[src/rtl/cpu_pkg.sv]
// -----------------------------------------------------------------------------
// cpu_pkg
// Shared types and constants for the instruction-fetch front end.
//   fetch_state_t : fetch sequencer FSM states
//   br_type_t     : redirect kind supplied by the execute stage
//   INSTR_BYTES   : size of one instruction word in bytes
// -----------------------------------------------------------------------------
package cpu_pkg;

    localparam int INSTR_BYTES = 4;

    typedef enum logic [1:0] {
        BOOT     = 2'd0,
        RUN      = 2'd1,
        HOLD     = 2'd2,
        REDIRECT = 2'd3
    } fetch_state_t;

    typedef enum logic [1:0] {
        BR_UNCOND = 2'd0,   // pc-relative, 26-bit word offset
        BR_COND   = 2'd1,   // pc-relative, 19-bit word offset
        BR_REG    = 2'd2    // absolute target from a register
    } br_type_t;

endpackage : cpu_pkg

[src/rtl/branch_target.sv]
// -----------------------------------------------------------------------------
// branch_target
// Purely combinational redirect-target generator.
//   br_type : kind of redirect (see br_type_t)
//   br_pc   : PC of the redirecting instruction
//   br_imm  : signed word offset; only [18:0] matter for BR_COND
//   br_reg  : register target for BR_REG
//   target  : next fetch address, word aligned; additions wrap mod 2^ADDR_W
// -----------------------------------------------------------------------------
module branch_target
    import cpu_pkg::*;
#(
    parameter int ADDR_W = 64
) (
    input  br_type_t          br_type,
    input  logic [ADDR_W-1:0] br_pc,
    input  logic [25:0]       br_imm,
    input  logic [ADDR_W-1:0] br_reg,
    output logic [ADDR_W-1:0] target
);

    logic [ADDR_W-1:0] off_uncond;
    logic [ADDR_W-1:0] off_cond;

    // Sign-extend the word offset and scale it to bytes in one concatenation.
    assign off_uncond = {{(ADDR_W-28){br_imm[25]}}, br_imm[25:0], 2'b00};
    assign off_cond   = {{(ADDR_W-21){br_imm[18]}}, br_imm[18:0], 2'b00};

    always_comb begin
        // NOTE: assigning a default before the case means no path leaves
        // target unassigned, so no latch is inferred.
        target = br_pc + off_uncond;
        case (br_type)
            BR_UNCOND: target = br_pc + off_uncond;
            BR_COND:   target = br_pc + off_cond;
            BR_REG:    target = {br_reg[ADDR_W-1:2], 2'b00};
            default:   target = br_pc + off_uncond;   // unused encoding
        endcase
    end

endmodule : branch_target

[src/rtl/fetch_sequencer.sv]
// -----------------------------------------------------------------------------
// fetch_sequencer
// Owns the program counter and drives the instruction-memory address.
//   clk          : clock, all state on the rising edge
//   reset        : asynchronous, active-low reset
//   stall        : hazard-unit hold, keep PC and re-present the fetch
//   br_taken     : execute-stage redirect request
//   br_type      : redirect kind (br_type_t)
//   br_pc        : PC of the redirecting instruction
//   br_imm       : word offset for pc-relative redirects
//   br_reg       : register target for BR_REG
//   pc           : current fetch address
//   pc_plus4     : pc + 4 (wraps)
//   if_valid     : the fetch at pc is valid this cycle
//   flush        : kill IF/ID contents (combinational)
//   redirect_cnt : taken redirects since reset, saturating
//   stall_cnt    : cycles spent in HOLD, saturating
// -----------------------------------------------------------------------------
module fetch_sequencer
    import cpu_pkg::*;
#(
    parameter int               ADDR_W   = 64,
    parameter logic [ADDR_W-1:0] RESET_PC = '0,
    parameter int               CNT_W    = 16
) (
    input  logic              clk,
    input  logic              reset,
    input  logic              stall,
    input  logic              br_taken,
    input  br_type_t          br_type,
    input  logic [ADDR_W-1:0] br_pc,
    input  logic [25:0]       br_imm,
    input  logic [ADDR_W-1:0] br_reg,
    output logic [ADDR_W-1:0] pc,
    output logic [ADDR_W-1:0] pc_plus4,
    output logic              if_valid,
    output logic              flush,
    output logic [CNT_W-1:0]  redirect_cnt,
    output logic [CNT_W-1:0]  stall_cnt
);

    fetch_state_t      state_q, state_d;
    logic [ADDR_W-1:0] pc_q, pc_d;
    logic [CNT_W-1:0]  redirect_cnt_q, redirect_cnt_d;
    logic [CNT_W-1:0]  stall_cnt_q, stall_cnt_d;
    logic [ADDR_W-1:0] target;
    logic              take_redirect;
    logic              in_hold;

    branch_target #(.ADDR_W(ADDR_W)) u_branch_target (
        .br_type (br_type),
        .br_pc   (br_pc),
        .br_imm  (br_imm),
        .br_reg  (br_reg),
        .target  (target)
    );

    assign pc_plus4 = pc_q + ADDR_W'(INSTR_BYTES);

    // ---------------------------------------------------------------------
    // Next-state / output logic
    // ---------------------------------------------------------------------
    always_comb begin
        state_d       = state_q;
        pc_d          = pc_q;
        if_valid      = 1'b0;
        take_redirect = 1'b0;
        in_hold       = 1'b0;

        case (state_q)
            BOOT: begin
                // Memory has no outstanding read yet; redirects and holds
                // are meaningless until the first fetch is issued.
                state_d = RUN;
            end
            RUN: begin
                if_valid = 1'b1;
                if (br_taken) begin
                    take_redirect = 1'b1;
                end else if (stall) begin
                    state_d = HOLD;
                end else begin
                    pc_d = pc_plus4;
                end
            end
            HOLD: begin
                if_valid = 1'b1;
                in_hold  = 1'b1;
                if (br_taken) begin
                    take_redirect = 1'b1;
                end else if (!stall) begin
                    pc_d    = pc_plus4;
                    state_d = RUN;
                end
            end
            REDIRECT: begin
                // Target read still in flight: stall is ignored, and pc is
                // held so RUN re-presents the target with if_valid=1.
                if (br_taken) begin
                    take_redirect = 1'b1;
                end else begin
                    state_d = RUN;
                end
            end
            default: state_d = BOOT;
        endcase

        if (take_redirect) begin
            pc_d    = target;
            state_d = REDIRECT;
        end
    end

    assign flush = br_taken && (state_q != BOOT);

    // Saturating performance counters.
    always_comb begin
        redirect_cnt_d = redirect_cnt_q;
        stall_cnt_d    = stall_cnt_q;
        if (take_redirect && (redirect_cnt_q != '1)) begin
            redirect_cnt_d = redirect_cnt_q + CNT_W'(1);
        end
        if (in_hold && (stall_cnt_q != '1)) begin
            stall_cnt_d = stall_cnt_q + CNT_W'(1);
        end
    end

    // ---------------------------------------------------------------------
    // State registers
    // ---------------------------------------------------------------------
    // NOTE: non-blocking assignments keep every flop sampling the values from
    // before the edge, independent of statement order; the asynchronous reset
    // clears state without waiting for a clock.
    always_ff @(posedge clk or negedge reset) begin
        if (!reset) begin
            state_q        <= BOOT;
            pc_q           <= RESET_PC;
            redirect_cnt_q <= '0;
            stall_cnt_q    <= '0;
        end else begin
            state_q        <= state_d;
            pc_q           <= pc_d;
            redirect_cnt_q <= redirect_cnt_d;
            stall_cnt_q    <= stall_cnt_d;
        end
    end

    assign pc           = pc_q;
    assign redirect_cnt = redirect_cnt_q;
    assign stall_cnt    = stall_cnt_q;

endmodule : fetch_sequencer
[config.mk]
export PLATFORM = ihp-sg13g2
export DESIGN_NAME = fetch_sequencer
export DESIGN_NICKNAME = d
export VERILOG_FILES = /design/src/rtl/cpu_pkg.sv /design/src/rtl/branch_target.sv /design/src/rtl/fetch_sequencer.sv
export SDC_FILE = /design/constraint.sdc
export NUM_CORES = 1
export LEC_CHECK = 0
export BUFFER_PORTS_ARGS = -buffer_cell sg13g2_buf_2
export CAP_MARGIN = 20
export CORE_MARGIN = 18
export CORE_UTILIZATION = 29
export CTS_BUF_LIST = sg13g2_buf_8
export DETAILED_ROUTE_END_ITERATION = 7
export GPL_TIMING_DRIVEN = 0
export SYNTH_ARGS = -nofsm -noshare
export SYNTH_HDL_FRONTEND = slang
export SYNTH_SLANG_ARGS = --single-unit
[constraint.sdc]
create_clock -name clk -period 5.4 [get_ports clk]
set_input_delay 1.08 -clock clk [delete_from_list [all_inputs] [get_ports clk]]
set_output_delay 1.08 -clock clk [all_outputs]
set_load 0.005 [all_outputs]
==> reports/summary.txt, run 1 <==
area delta synth->final: 19.6%
final antenna-violating net count: 0
post-CTS resize count: 0
Final Cell Area: 0.0220 sq mm
Peak Freq: 275 MHz
endpoint class of the critical path: flop
worst reg2reg endpoint: pc[62]$_DFFE_PN0P_
switch share: 0.296
FF/Latch Area: 0.00480 sq mm
CTS HTree Levels: 4
Clock Tree Root: buf_8
vias after detailed routing: 11983
CP Max Fanout: 8
Synthesized Nets: 1599
Distinct cells, synth: 32
DRC Markers: 0
Layout Cells excl Fill: 1829
Pwr Total: 2.42 mW
shortest period the worst path allows: 3640 ps
crit start category: input port
CTS tree: done
GPL Wtd Cong: 0.517
endpoints failing hold: 0
footprint of the multi-input gates: 0.0122 sq mm
vias in the first global route: 11647
Worst-path clk slew: 40 ps
Initial DRT Pass Iterations: 5
hold endpoint: redirect_cnt[9]$_DFFE_PN0P_
Bufs and invs on worst path: 10
final setup TNS: 0 ps
Core Box Area: 0.0626 sq mm
dpl ws: 1470 ps
fin. max-slew vios: 0
initial antenna violation count: 0
first-pass GRT wire length: 92.6 mm
GRT Overall Usage: 0.101
DR iter-0 viols: 1246
I/O pin cnt: 322
crit-path max cell delay: 280 ps
ANT cells: 0
Worst Hold Depth: 1
Fill cells: 4270
Lkg Pwr: 2610 nW
CTS Hold Bufs: 0
status: finished, violations left
most frequent cells in the layout: 299 x buf_2, 197 x buf_1, 154 x xnor2_1
clock network power share: 0.185
setup violators final: 0
Setup Crit Path Kind: input port to flop
NetSw: 716 uW
CP top delay family: buffers and inverters
Required @ worst endpoint: 5510 ps
ys flop type: dfrbpq_1
Via density: 6.55
synthesized flop and latch total: 98
Die Height: 288 um
failing checks: max-fanout violations
wire length per cell: 35.8 um
largest net degree at the start of global routing: 17
max-fanout violation count: 1
cell mode on critical path: buf_1
GRT overflow: 0
nets@finish: 1977
CTS max path bufs: 2
Slowest cell on crit path: buf_1
Internal Pwr Total: 1.70 mW
cts bufs inserted: 17
worst hold slack: 289 ps
total wire length: 65.5 mm
Final Skew: 17.5 ps
final core occ: 0.350
Seq/Total Area, Yosys: 0.262
layout cell share with drive strength beyond 1: 0.179
worst-margin pin slew: 580 ps
critical-path cell list: buf_2, nand2b_1, buf_1, mux2_1, buf_1, buf_1, buf_2, buf_1, buf_1, buf_1, buf_1, buf_1, xnor2_1, xnor2_1, o21ai_1, nand2_1, o21ai_1
Hold Crit Start: redirect_cnt[9]$_DFFE_PN0P_
Seq pwr share: 0.500
Power Density: 110 mW/mm^2
hold crit path type: flop to flop
Placed Area: 0.0215 sq mm
Synth Warn #: 1
# Taps: 0
Die Area: 0.0827 sq mm
share of power burned in combinational logic: 0.315
RSZ-0062 raised after global routing: no
RR Startpoint: pc[36]$_DFFE_PN0P_
Row Count: 66
crit path DAT: 3740 ps
fin worst setup slack: 1760 ps
PortBufs: 285
Post-Syn Instances: 1439
Max-slew headroom: 0.769
placed cells: 1798
depth of the most critical reg-to-reg path: 13
Post-CTS Setup Bufs: 0
most common cell after layout, fill and taps aside: buf_2
Syn Area/Cell: 12.8 sq um
post-DP HPWL: 56.5 mm
Die Wd: 288 um
clock net sink count: 98
Max VDD drop: 2110 uV
part of the cycle the worst path needs: 0.673
Initial Util: 0.293
max_cap viols: 0
Worst-Skew Late Latency: 250 ps
Synth Cell Area: 0.0184 sq mm
FF-to-FF setup slack: 2760 ps
## worst max-delay path by stage
| stage | cells after the start | start | slack [ps] | endpoint |
|---|---|---|---|---|
| after CTS | 17 | br_type[1] | 1730 | pc[29]$_DFFE_PN0P_ |
| after global routing | 17 | br_type[1] | 1520 | pc[29]$_DFFE_PN0P_ |
| after global placement | 16 | br_pc[2] | 1830 | pc[47]$_DFFE_PN0P_ |
| after detailed placement | 17 | br_type[1] | 1470 | pc[29]$_DFFE_PN0P_ |
| final | 17 | br_type[1] | 1760 | pc[29]$_DFFE_PN0P_ |
| after floorplan | 15 | br_pc[2] | 2370 | pc[47]$_DFFE_PN0P_ |
## power groups by stage
stage,logic (mW),clock network [mW],registers (mW)
6_report,0.762,0.448,1.21
5_1_grt,0.834,0.481,1.22
4_1_cts,0.763,0.452,1.21
3_5_place_dp,0.759,0,1.22
3_3_place_gp,0.731,0,1.22
2_1_floorplan,0.393,0,1.20
## area by class of cell
cell class              instances  area share
plain buffers                 140      0.0484
clock buffers                  17      0.0183
clock inverters                14     0.00347
inverters                      48      0.0119
multi-input cells            1153       0.557
flip-flops and latches         98       0.219
repair buffers                359       0.142
## routing by layer
metal	vias up	wire [um]	GRT usage
Metal5	-	101	0
Metal4	8	4210	0.00692
Metal3	573	28400	0.156
Metal2	5637	32800	0.252
Metal1	5765	-	-
## synth_stat cells, types with 14 or more instances
cell type	number	area (sq um)
xnor2_1	154	2240
nand2_1	151	1100
nor2_1	128	929
buf_1	123	893
o21ai_1	104	943
dfrbpq_1	98	4800
xor2_1	82	1190
nand3_1	79	717
nor3_1	74	671
a21oi_1	63	572
inv_1	48	261
and2_1	35	318
nand4_1	34	370
a22oi_1	29	315
and3_1	27	343
a21o_1	26	330
a221oi_1	26	377
mux2_1	26	472
nor4_1	26	283
and4_1	17	247
buf_2	14	127
nand2b_1	14	127
## kinds of logic after synthesis
family	Yosys count	synth area share
mux	26	0.0257
compound gates	249	0.139
buf+inv	188	0.0722
xor+xnor	236	0.187
flops	98	0.262
simple gates	642	0.315
## sequential cells by signal, summed over array words and instances, names as in the netlist
register,flops
redirect_cnt,16
state_q,2
stall_cnt,16
pc,64
No activity file was read; power rests on OpenSTA's default activity.
==> run 2, diff against run 1 <==
ABC_AREA = 1   (was not set)
clock period = 3.6 ns   (was 5.4 ns; I/O delays follow)
==> run 2 against run 1 <==
- the run ends with max-fanout violations, negative setup slack unresolved
- sequential power rose by 53%
- combinational power increased by 93%
- worst setup slack worse by 2800 ps
- non-clock buffer count is 217 higher
- final area rose by 3.8%
- via count grew 1.3%
- clock skew down 10 ps
- hold slack worse by 5.7 ps
- area after synthesis decreased by 12%
- wire length grew 5.9%
- largest cell class unchanged
==> reports/summary.txt, run 2 <==
status: finished, violations left
failing checks: max-fanout violations, negative setup slack
Hold Crit Start: stall_cnt[13]$_DFFE_PN0P_
ANT cells: 0 (unchanged)
most frequent cells in the layout: 358 x buf_1, 346 x buf_2, 224 x inv_1
Initial Util: 0.293 (about the same)
Max-slew headroom: 0.825 (+0.0562)
Layout Cells excl Fill: 2090 (+14%)
Via density: 5.81 (-11%)
WL Metal4: 5.95 mm (+41%)
Peak Freq: 218 MHz
DR iter-0 viols: 953 (-24%)
GRT Overall Usage: 0.122 (+0.0208)
vias in the first global route: 12265 (+5.3%)
DRC Markers: 0 (unchanged)
Worst-path clk slew: 40 ps (about the same)
Initial DRT Pass Iterations: 5 (unchanged)
Core Box Area: 0.0553 sq mm (-12%)
GRT overflow: 0 (unchanged)
Final Skew: 7.47 ps (-10.0 ps)
Die Wd: 273 um (-5.2%)
RR Startpoint: pc[2]$_DFFE_PN0P_
Row Count: 62 (-6.1%)
total wire length: 69.4 mm (+5.9%)
wire length per cell: 33.2 um (-7.3%)
hold crit path type: flop to flop
crit path launch: pc[2]$_DFFE_PN0P_
leading cell types by count after synthesis: 213 x inv_1, 204 x nand2_1, 182 x a21oi_1
Post-Syn Instances: 1396 (-3.0%)
nets@finish: 2238 (+13%)
Fill cells: 3667 (-14%)
setup violators final: 47 (+47)
CTS tree: done
fin. max-slew vios: 0 (unchanged)
synthesized flop and latch total: 98 (unchanged)
post-DP HPWL: 54.7 mm (-3.2%)
Metal3 routed WL: 30.0 mm (+5.7%)
placed cells: 1781 (-0.95%)
crit path DAT: 3870 ps (+130 ps)
GPL Wtd Cong: 0.568 (+9.9%)
Pwr Total: 4.01 mW (+66%)
Largest register FFs: 64 (unchanged)
Setup Crit Path Kind: flop to primary output
max_cap viols: 0 (unchanged)
worst hold slack: 283 ps (-5.70 ps)
Slowest cell on crit path: dfrbpq_2
max-fanout violation count: 1 (unchanged)
Lkg Pwr: 2130 nW (-18%)
final core occ: 0.412 (+0.0612)
cts bufs inserted: 17 (unchanged)
I/O pin cnt: 322 (unchanged)
endpoints failing hold: 0 (unchanged)
Syn Area/Cell: 11.6 sq um (-8.9%)
Seq/Total Area, Yosys: 0.296 (+0.0343)
Clock Tree Root: buf_8
RSZ-0062 raised after global routing: yes
# Taps: 0 (unchanged)
CTS max path bufs: 2 (unchanged)
ys flop type: dfrbpq_1
Final Cell Area: 0.0228 sq mm (+3.8%)
Synth Warn #: 1 (unchanged)
Power Density: 176 mW/mm^2 (+60%)
CTS HTree Levels: 4 (unchanged)
clock net sink count: 98 (unchanged)
Synth Cell Area: 0.0162 sq mm (-12%)
leading area contributor after synthesis: dfrbpq_1
final setup TNS: -20750 ps (-20750 ps)
WL Metal2: 33.3 mm (+1.4%)
shortest period the worst path allows: 4590 ps
crit start category: flop
endpoint class of the critical path: primary output
initial antenna violation count: 0 (unchanged)
Die Area: 0.0743 sq mm (-10%)
largest net degree at the start of global routing: 17 (unchanged)
PortBufs: 319 (+12%)
Die Height: 273 um (-5.2%)
worst-margin pin slew: 439 ps (-141 ps)
Placed Area: 0.0196 sq mm (-8.5%)
Max VDD drop: 3310 uV (+57%)
count leader, synth: inv_1
Required @ worst endpoint: 2880 ps (-2630 ps)
most common cell after layout, fill and taps aside: buf_1
dpl ws: -1270 ps (-2740 ps)
synth top area cells: dfrbpq_1 30%, xnor2_1 11%, a21oi_1 10%
layout cell share with drive strength beyond 1: 0.258 (+0.0796)
Synthesized Nets: 1556 (-2.7%)
CP Max Fanout: 2 (-6)
final antenna-violating net count: 0 (unchanged)
fin worst setup slack: -989 ps (-2750 ps)
crit-path max cell delay: 220 ps (-60 ps)
Yosys top cell area share: 0.296 (+0.0343)
vias after detailed routing: 12134 (+1.3%)
Worst-Skew Late Latency: 240 ps (about the same)
part of the cycle the worst path needs: 1.27
Distinct cells, synth: 29 (-9.4%)
first-pass GRT wire length: 98.6 mm (+6.6%)
area delta synth->final: 40.4%
## run 2: worst paths after layout
check / cells after the start / slack (ps) / endpoint
worst max-delay path: 38 / -990 / pc_plus4[62]
worst min-delay path: 1 / 280 / stall_cnt[13]$_DFFE_PN0P_
worst max register to register: 40 / -300 / pc[60]$_DFFE_PN0P_
worst min register to register: 1 / 280 / stall_cnt[13]$_DFFE_PN0P_
max in group asynchronous: 5 / 1910 / stall_cnt[10]$_DFFE_PN0P_
min in group asynchronous: 2 / 940 / pc[56]$_DFFE_PN0P_
## run 2: cell type report
type	instances	area, sq um	area share
Clock buffer	17	401	0.0176
Clock inverter	14	76.2	0.00334
Inverter	217	1190	0.0524
Multi-Input combinational cell	1028	10300	0.451
Sequential cell	98	4810	0.211
Timing Repair Buffer	663	5650	0.248
Buffer	53	390	0.0171
## run 2: worst max-delay path: cells and delay by family (launching register included)
family	cells	cell delay (ps)
XOR/XNOR	1	100
buffers and inverters	8	660
flip-flops	1	220
AND/OR/NAND/NOR	29	2650
## run 2: power breakdown
group          switching [mW]  total [mW]  internal [mW]
clock                   0.331       0.690          0.357
combinational           0.857        1.47          0.614
sequential              0.141        1.85           1.71
total                    1.33        4.01           2.68
## run 2: cell families after synthesis
group / count (synthesis) / share of synthesized area
compound gates: 355 / 0.210
simple gates: 533 / 0.272
flops: 98 / 0.296
xor+xnor: 140 / 0.125
buf+inv: 270 / 0.0971
## run 2: metal layers
metal   track usage  up-vias  share of wire
Metal5      0.00108        -         0.0021
Metal4       0.0260       14          0.086
Metal3        0.189      530           0.43
Metal2        0.283     5635           0.48
Metal1            -     5955              -
## run 2: timing repair
action,CTS,global route
hold endpoints to repair,0,0
pin swaps,50,82
hold buffers,0,0
resized for setup,87,70
setup endpoints to repair,58,71
setup buffers,340,98
==> run 3, diff against run 2 <==
CORE_ASPECT_RATIO = 1.4   (was not set)
GPL_TIMING_DRIVEN = not set   (was 0)
==> run 3 against run 2 <==
- the flow still finishes with violations (max-fanout violations, negative setup slack)
- clock-buffer cell count did not move
- critical path depth fell by 5
- final area fell by 0.55%
- largest cell class unchanged
- largest power group unchanged
==> reports/summary.txt, run 3 (synthesis results as in run 2) <==
status: finished, violations left
failing checks: max-fanout violations, negative setup slack
DR iter-0 viols: 785 (-18%)
NetSw: 1.22 mW (-8.2%)
Clock Tree Root: buf_8
clock net sink count: 98 (unchanged)
Setup Crit Path Kind: flop to primary output
CP Max Fanout: 3 (+1)
CTS tree: done
part of the cycle the worst path needs: 1.31 (+0.0322)
crit start category: flop
# Taps: 0 (unchanged)
share of power burned in combinational logic: 0.357 (-0.010)
Fill cells: 3654 (-0.35%)
I/O pin cnt: 322 (unchanged)
Lkg Pwr: 2110 nW (-0.90%)
GRT Overall Usage: 0.0923 (-0.0297)
Final Cell Area: 0.0227 sq mm (-0.55%)
initial antenna violation count: 0 (unchanged)
Power Density: 172 mW/mm^2 (-2.2%)
placed cells: 1877 (+5.4%)
nets@finish: 2221 (-0.76%)
Row Count: 73 (+18%)
fin. max-slew vios: 0 (unchanged)
Max-slew headroom: 0.802 (-0.0229)
CTS max path bufs: 2 (unchanged)
vias after detailed routing: 11589 (-4.5%)
Slowest cell on crit path: nand4_1
CTS Hold Bufs: 0 (unchanged)
worst hold slack: 288 ps (+5.17 ps)
Die Area: 0.0745 sq mm (+0.33%)
most frequent cells in the layout: 345 x buf_1, 339 x buf_2, 226 x inv_1
clock network power share: 0.172 (about the same)
worst-margin pin slew: 496 ps (+57.4 ps)
Die Wd: 236 um (-13%)
GPL Wtd Cong: 0.543 (-4.5%)
wire length per cell: 26.1 um (-21%)
RSZ-0062 raised after global routing: yes
Worst-Skew Late Latency: 240 ps (about the same)
first-pass GRT wire length: 78.9 mm (-20%)
Layout Cells excl Fill: 2073 (-0.81%)
endpoints failing hold: 0 (unchanged)
GR Layer Usage Metal3: 0.136 (-0.0529)
total wire length: 54.1 mm (-22%)
fin worst setup slack: -1100 ps (-116 ps)
Seq pwr share: 0.471 (+0.010)
DRC Markers: 0 (unchanged)
switch share: 0.313 (-0.0186)
Internal Pwr Total: 2.68 mW (about the same)
area delta synth->final: 39.7%
layout cell share with drive strength beyond 1: 0.251 (-0.00705)
cell mode on critical path: nand2_2
GRT overflow: 0 (unchanged)
hold crit path type: flop to flop
ANT cells: 0 (unchanged)
Required @ worst endpoint: 2880 ps (about the same)
vias in the first global route: 11252 (-8.3%)
Metal4 Track Usage GR: 0.00743 (-0.0186)
Max VDD drop: 3220 uV (-2.6%)
CTS HTree Levels: 4 (unchanged)
GR Util Metal2: 0.236 (-0.0471)
Placed Area: 0.0204 sq mm (+3.7%)
Via density: 5.59 (-3.7%)
Peak Freq: 213 MHz (-2.5%)
post-DP HPWL: 43.7 mm (-20%)
PortBufs: 319 (unchanged)
Die Height: 316 um (+16%)
crit-path max cell delay: 220 ps (about the same)
Initial Util: 0.295 (+0.00202)
cts bufs inserted: 17 (unchanged)
setup violators final: 49 (+4.3%)
shortest period the worst path allows: 4700 ps (+116 ps)
Initial DRT Pass Iterations: 4 (-1)
Largest register FFs: 64 (unchanged)
global-route layer with the greatest usage: Metal2
crit path DAT: 3980 ps (+110 ps)
largest net degree at the start of global routing: 17 (unchanged)
max_cap viols: 0 (unchanged)
final antenna-violating net count: 0 (unchanged)
FF-to-FF setup slack: -440 ps (-140 ps)
depth of the most critical reg-to-reg path: 36 (-10%)
most common cell after layout, fill and taps aside: buf_1
max-fanout violation count: 1 (unchanged)
Worst Hold Depth: 1 (unchanged)
Final Skew: 7.99 ps (+0.517 ps)
endpoint class of the critical path: primary output
Core Box Area: 0.0550 sq mm (-0.69%)
Worst-path clk slew: 30 ps (about the same)
==> run 3: cell count changes in the layout (fill, tap and decap cells not counted), sizes merged <==
cell  change
buf      -17
==> run 3: per-stage QoR <==
step | setup TNS (ps) | power (mW) | setup WS (ps) | utilization
global route | -41570 | 4.15 | -1410 | 0.412
global placement | -13620 | 3.11 | -577 | 0.371
detailed placement | -15850 | 3.13 | -659 | 0.371
floorplan | -1440 | 2.47 | -230 | -
finish | -25390 | 3.90 | -1100 | 0.412
CTS | -17570 | 3.87 | -824 | 0.402
==> run 3: power by group through the flow <==
| stage | Combinational [mW] | Sequential [mW] | Clock, mW |
|---|---|---|---|
| after floorplan | 0.636 | 1.83 | 0 |
| after detailed placement | 1.28 | 1.85 | 0 |
| final | 1.39 | 1.84 | 0.671 |
| after CTS | 1.34 | 1.84 | 0.689 |
| after global placement | 1.27 | 1.84 | 0 |
| after global routing | 1.55 | 1.86 | 0.738 |
==> run 3: routing by layer <==
| metal | vias up | routed length (um) |
|---|---|---|
| Metal1 | 5908 | - |
| Metal5 | - | 30 |
| Metal4 | 6 | 3950 |
| Metal3 | 432 | 21800 |
| Metal2 | 5243 | 28400 |
==> run 3: worst paths after layout <==
check / startpoint / endpoint
hold / removal: stall_cnt[13]$_DFFE_PN0P_ / stall_cnt[13]$_DFFE_PN0P_
hold reg to reg: stall_cnt[13]$_DFFE_PN0P_ / stall_cnt[13]$_DFFE_PN0P_
setup / recovery: pc[3]$_DFFE_PN0P_ / pc_plus4[61]
setup reg to reg: pc[3]$_DFFE_PN0P_ / pc[63]$_DFFE_PN0P_
min in group asynchronous: reset / redirect_cnt[5]$_DFFE_PN0P_
max in group asynchronous: reset / pc[23]$_DFFE_PN0P_
==> run 3: worst max-delay path, delay by kind of cell (launching register included) <==
| family | cells | cell delay, ps |
|---|---|---|
| AND/OR/NAND/NOR | 28 | 3000 |
| buffers and inverters | 4 | 370 |
| flip-flops | 1 | 200 |
| XOR/XNOR | 1 | 170 |
==> run 3: area by class of cell <==
type                    instances  area, sq um  area share
clock buffers                  17          401      0.0177
clock inverters                14         76.2     0.00336
flip-flops and latches         98         4800       0.212
multi-input cells            1028        10200       0.451
inverters                     217         1190      0.0525
repair buffers                699         5960       0.263
==> run 3: timing repair <==
action / CTS / global route
gates resized for setup: 42 / 85
setup buffers: 150 / 101
hold endpoints to repair: 0 / 0
endpoints found under the setup margin: 44 / 58
pin swaps: 23 / 53
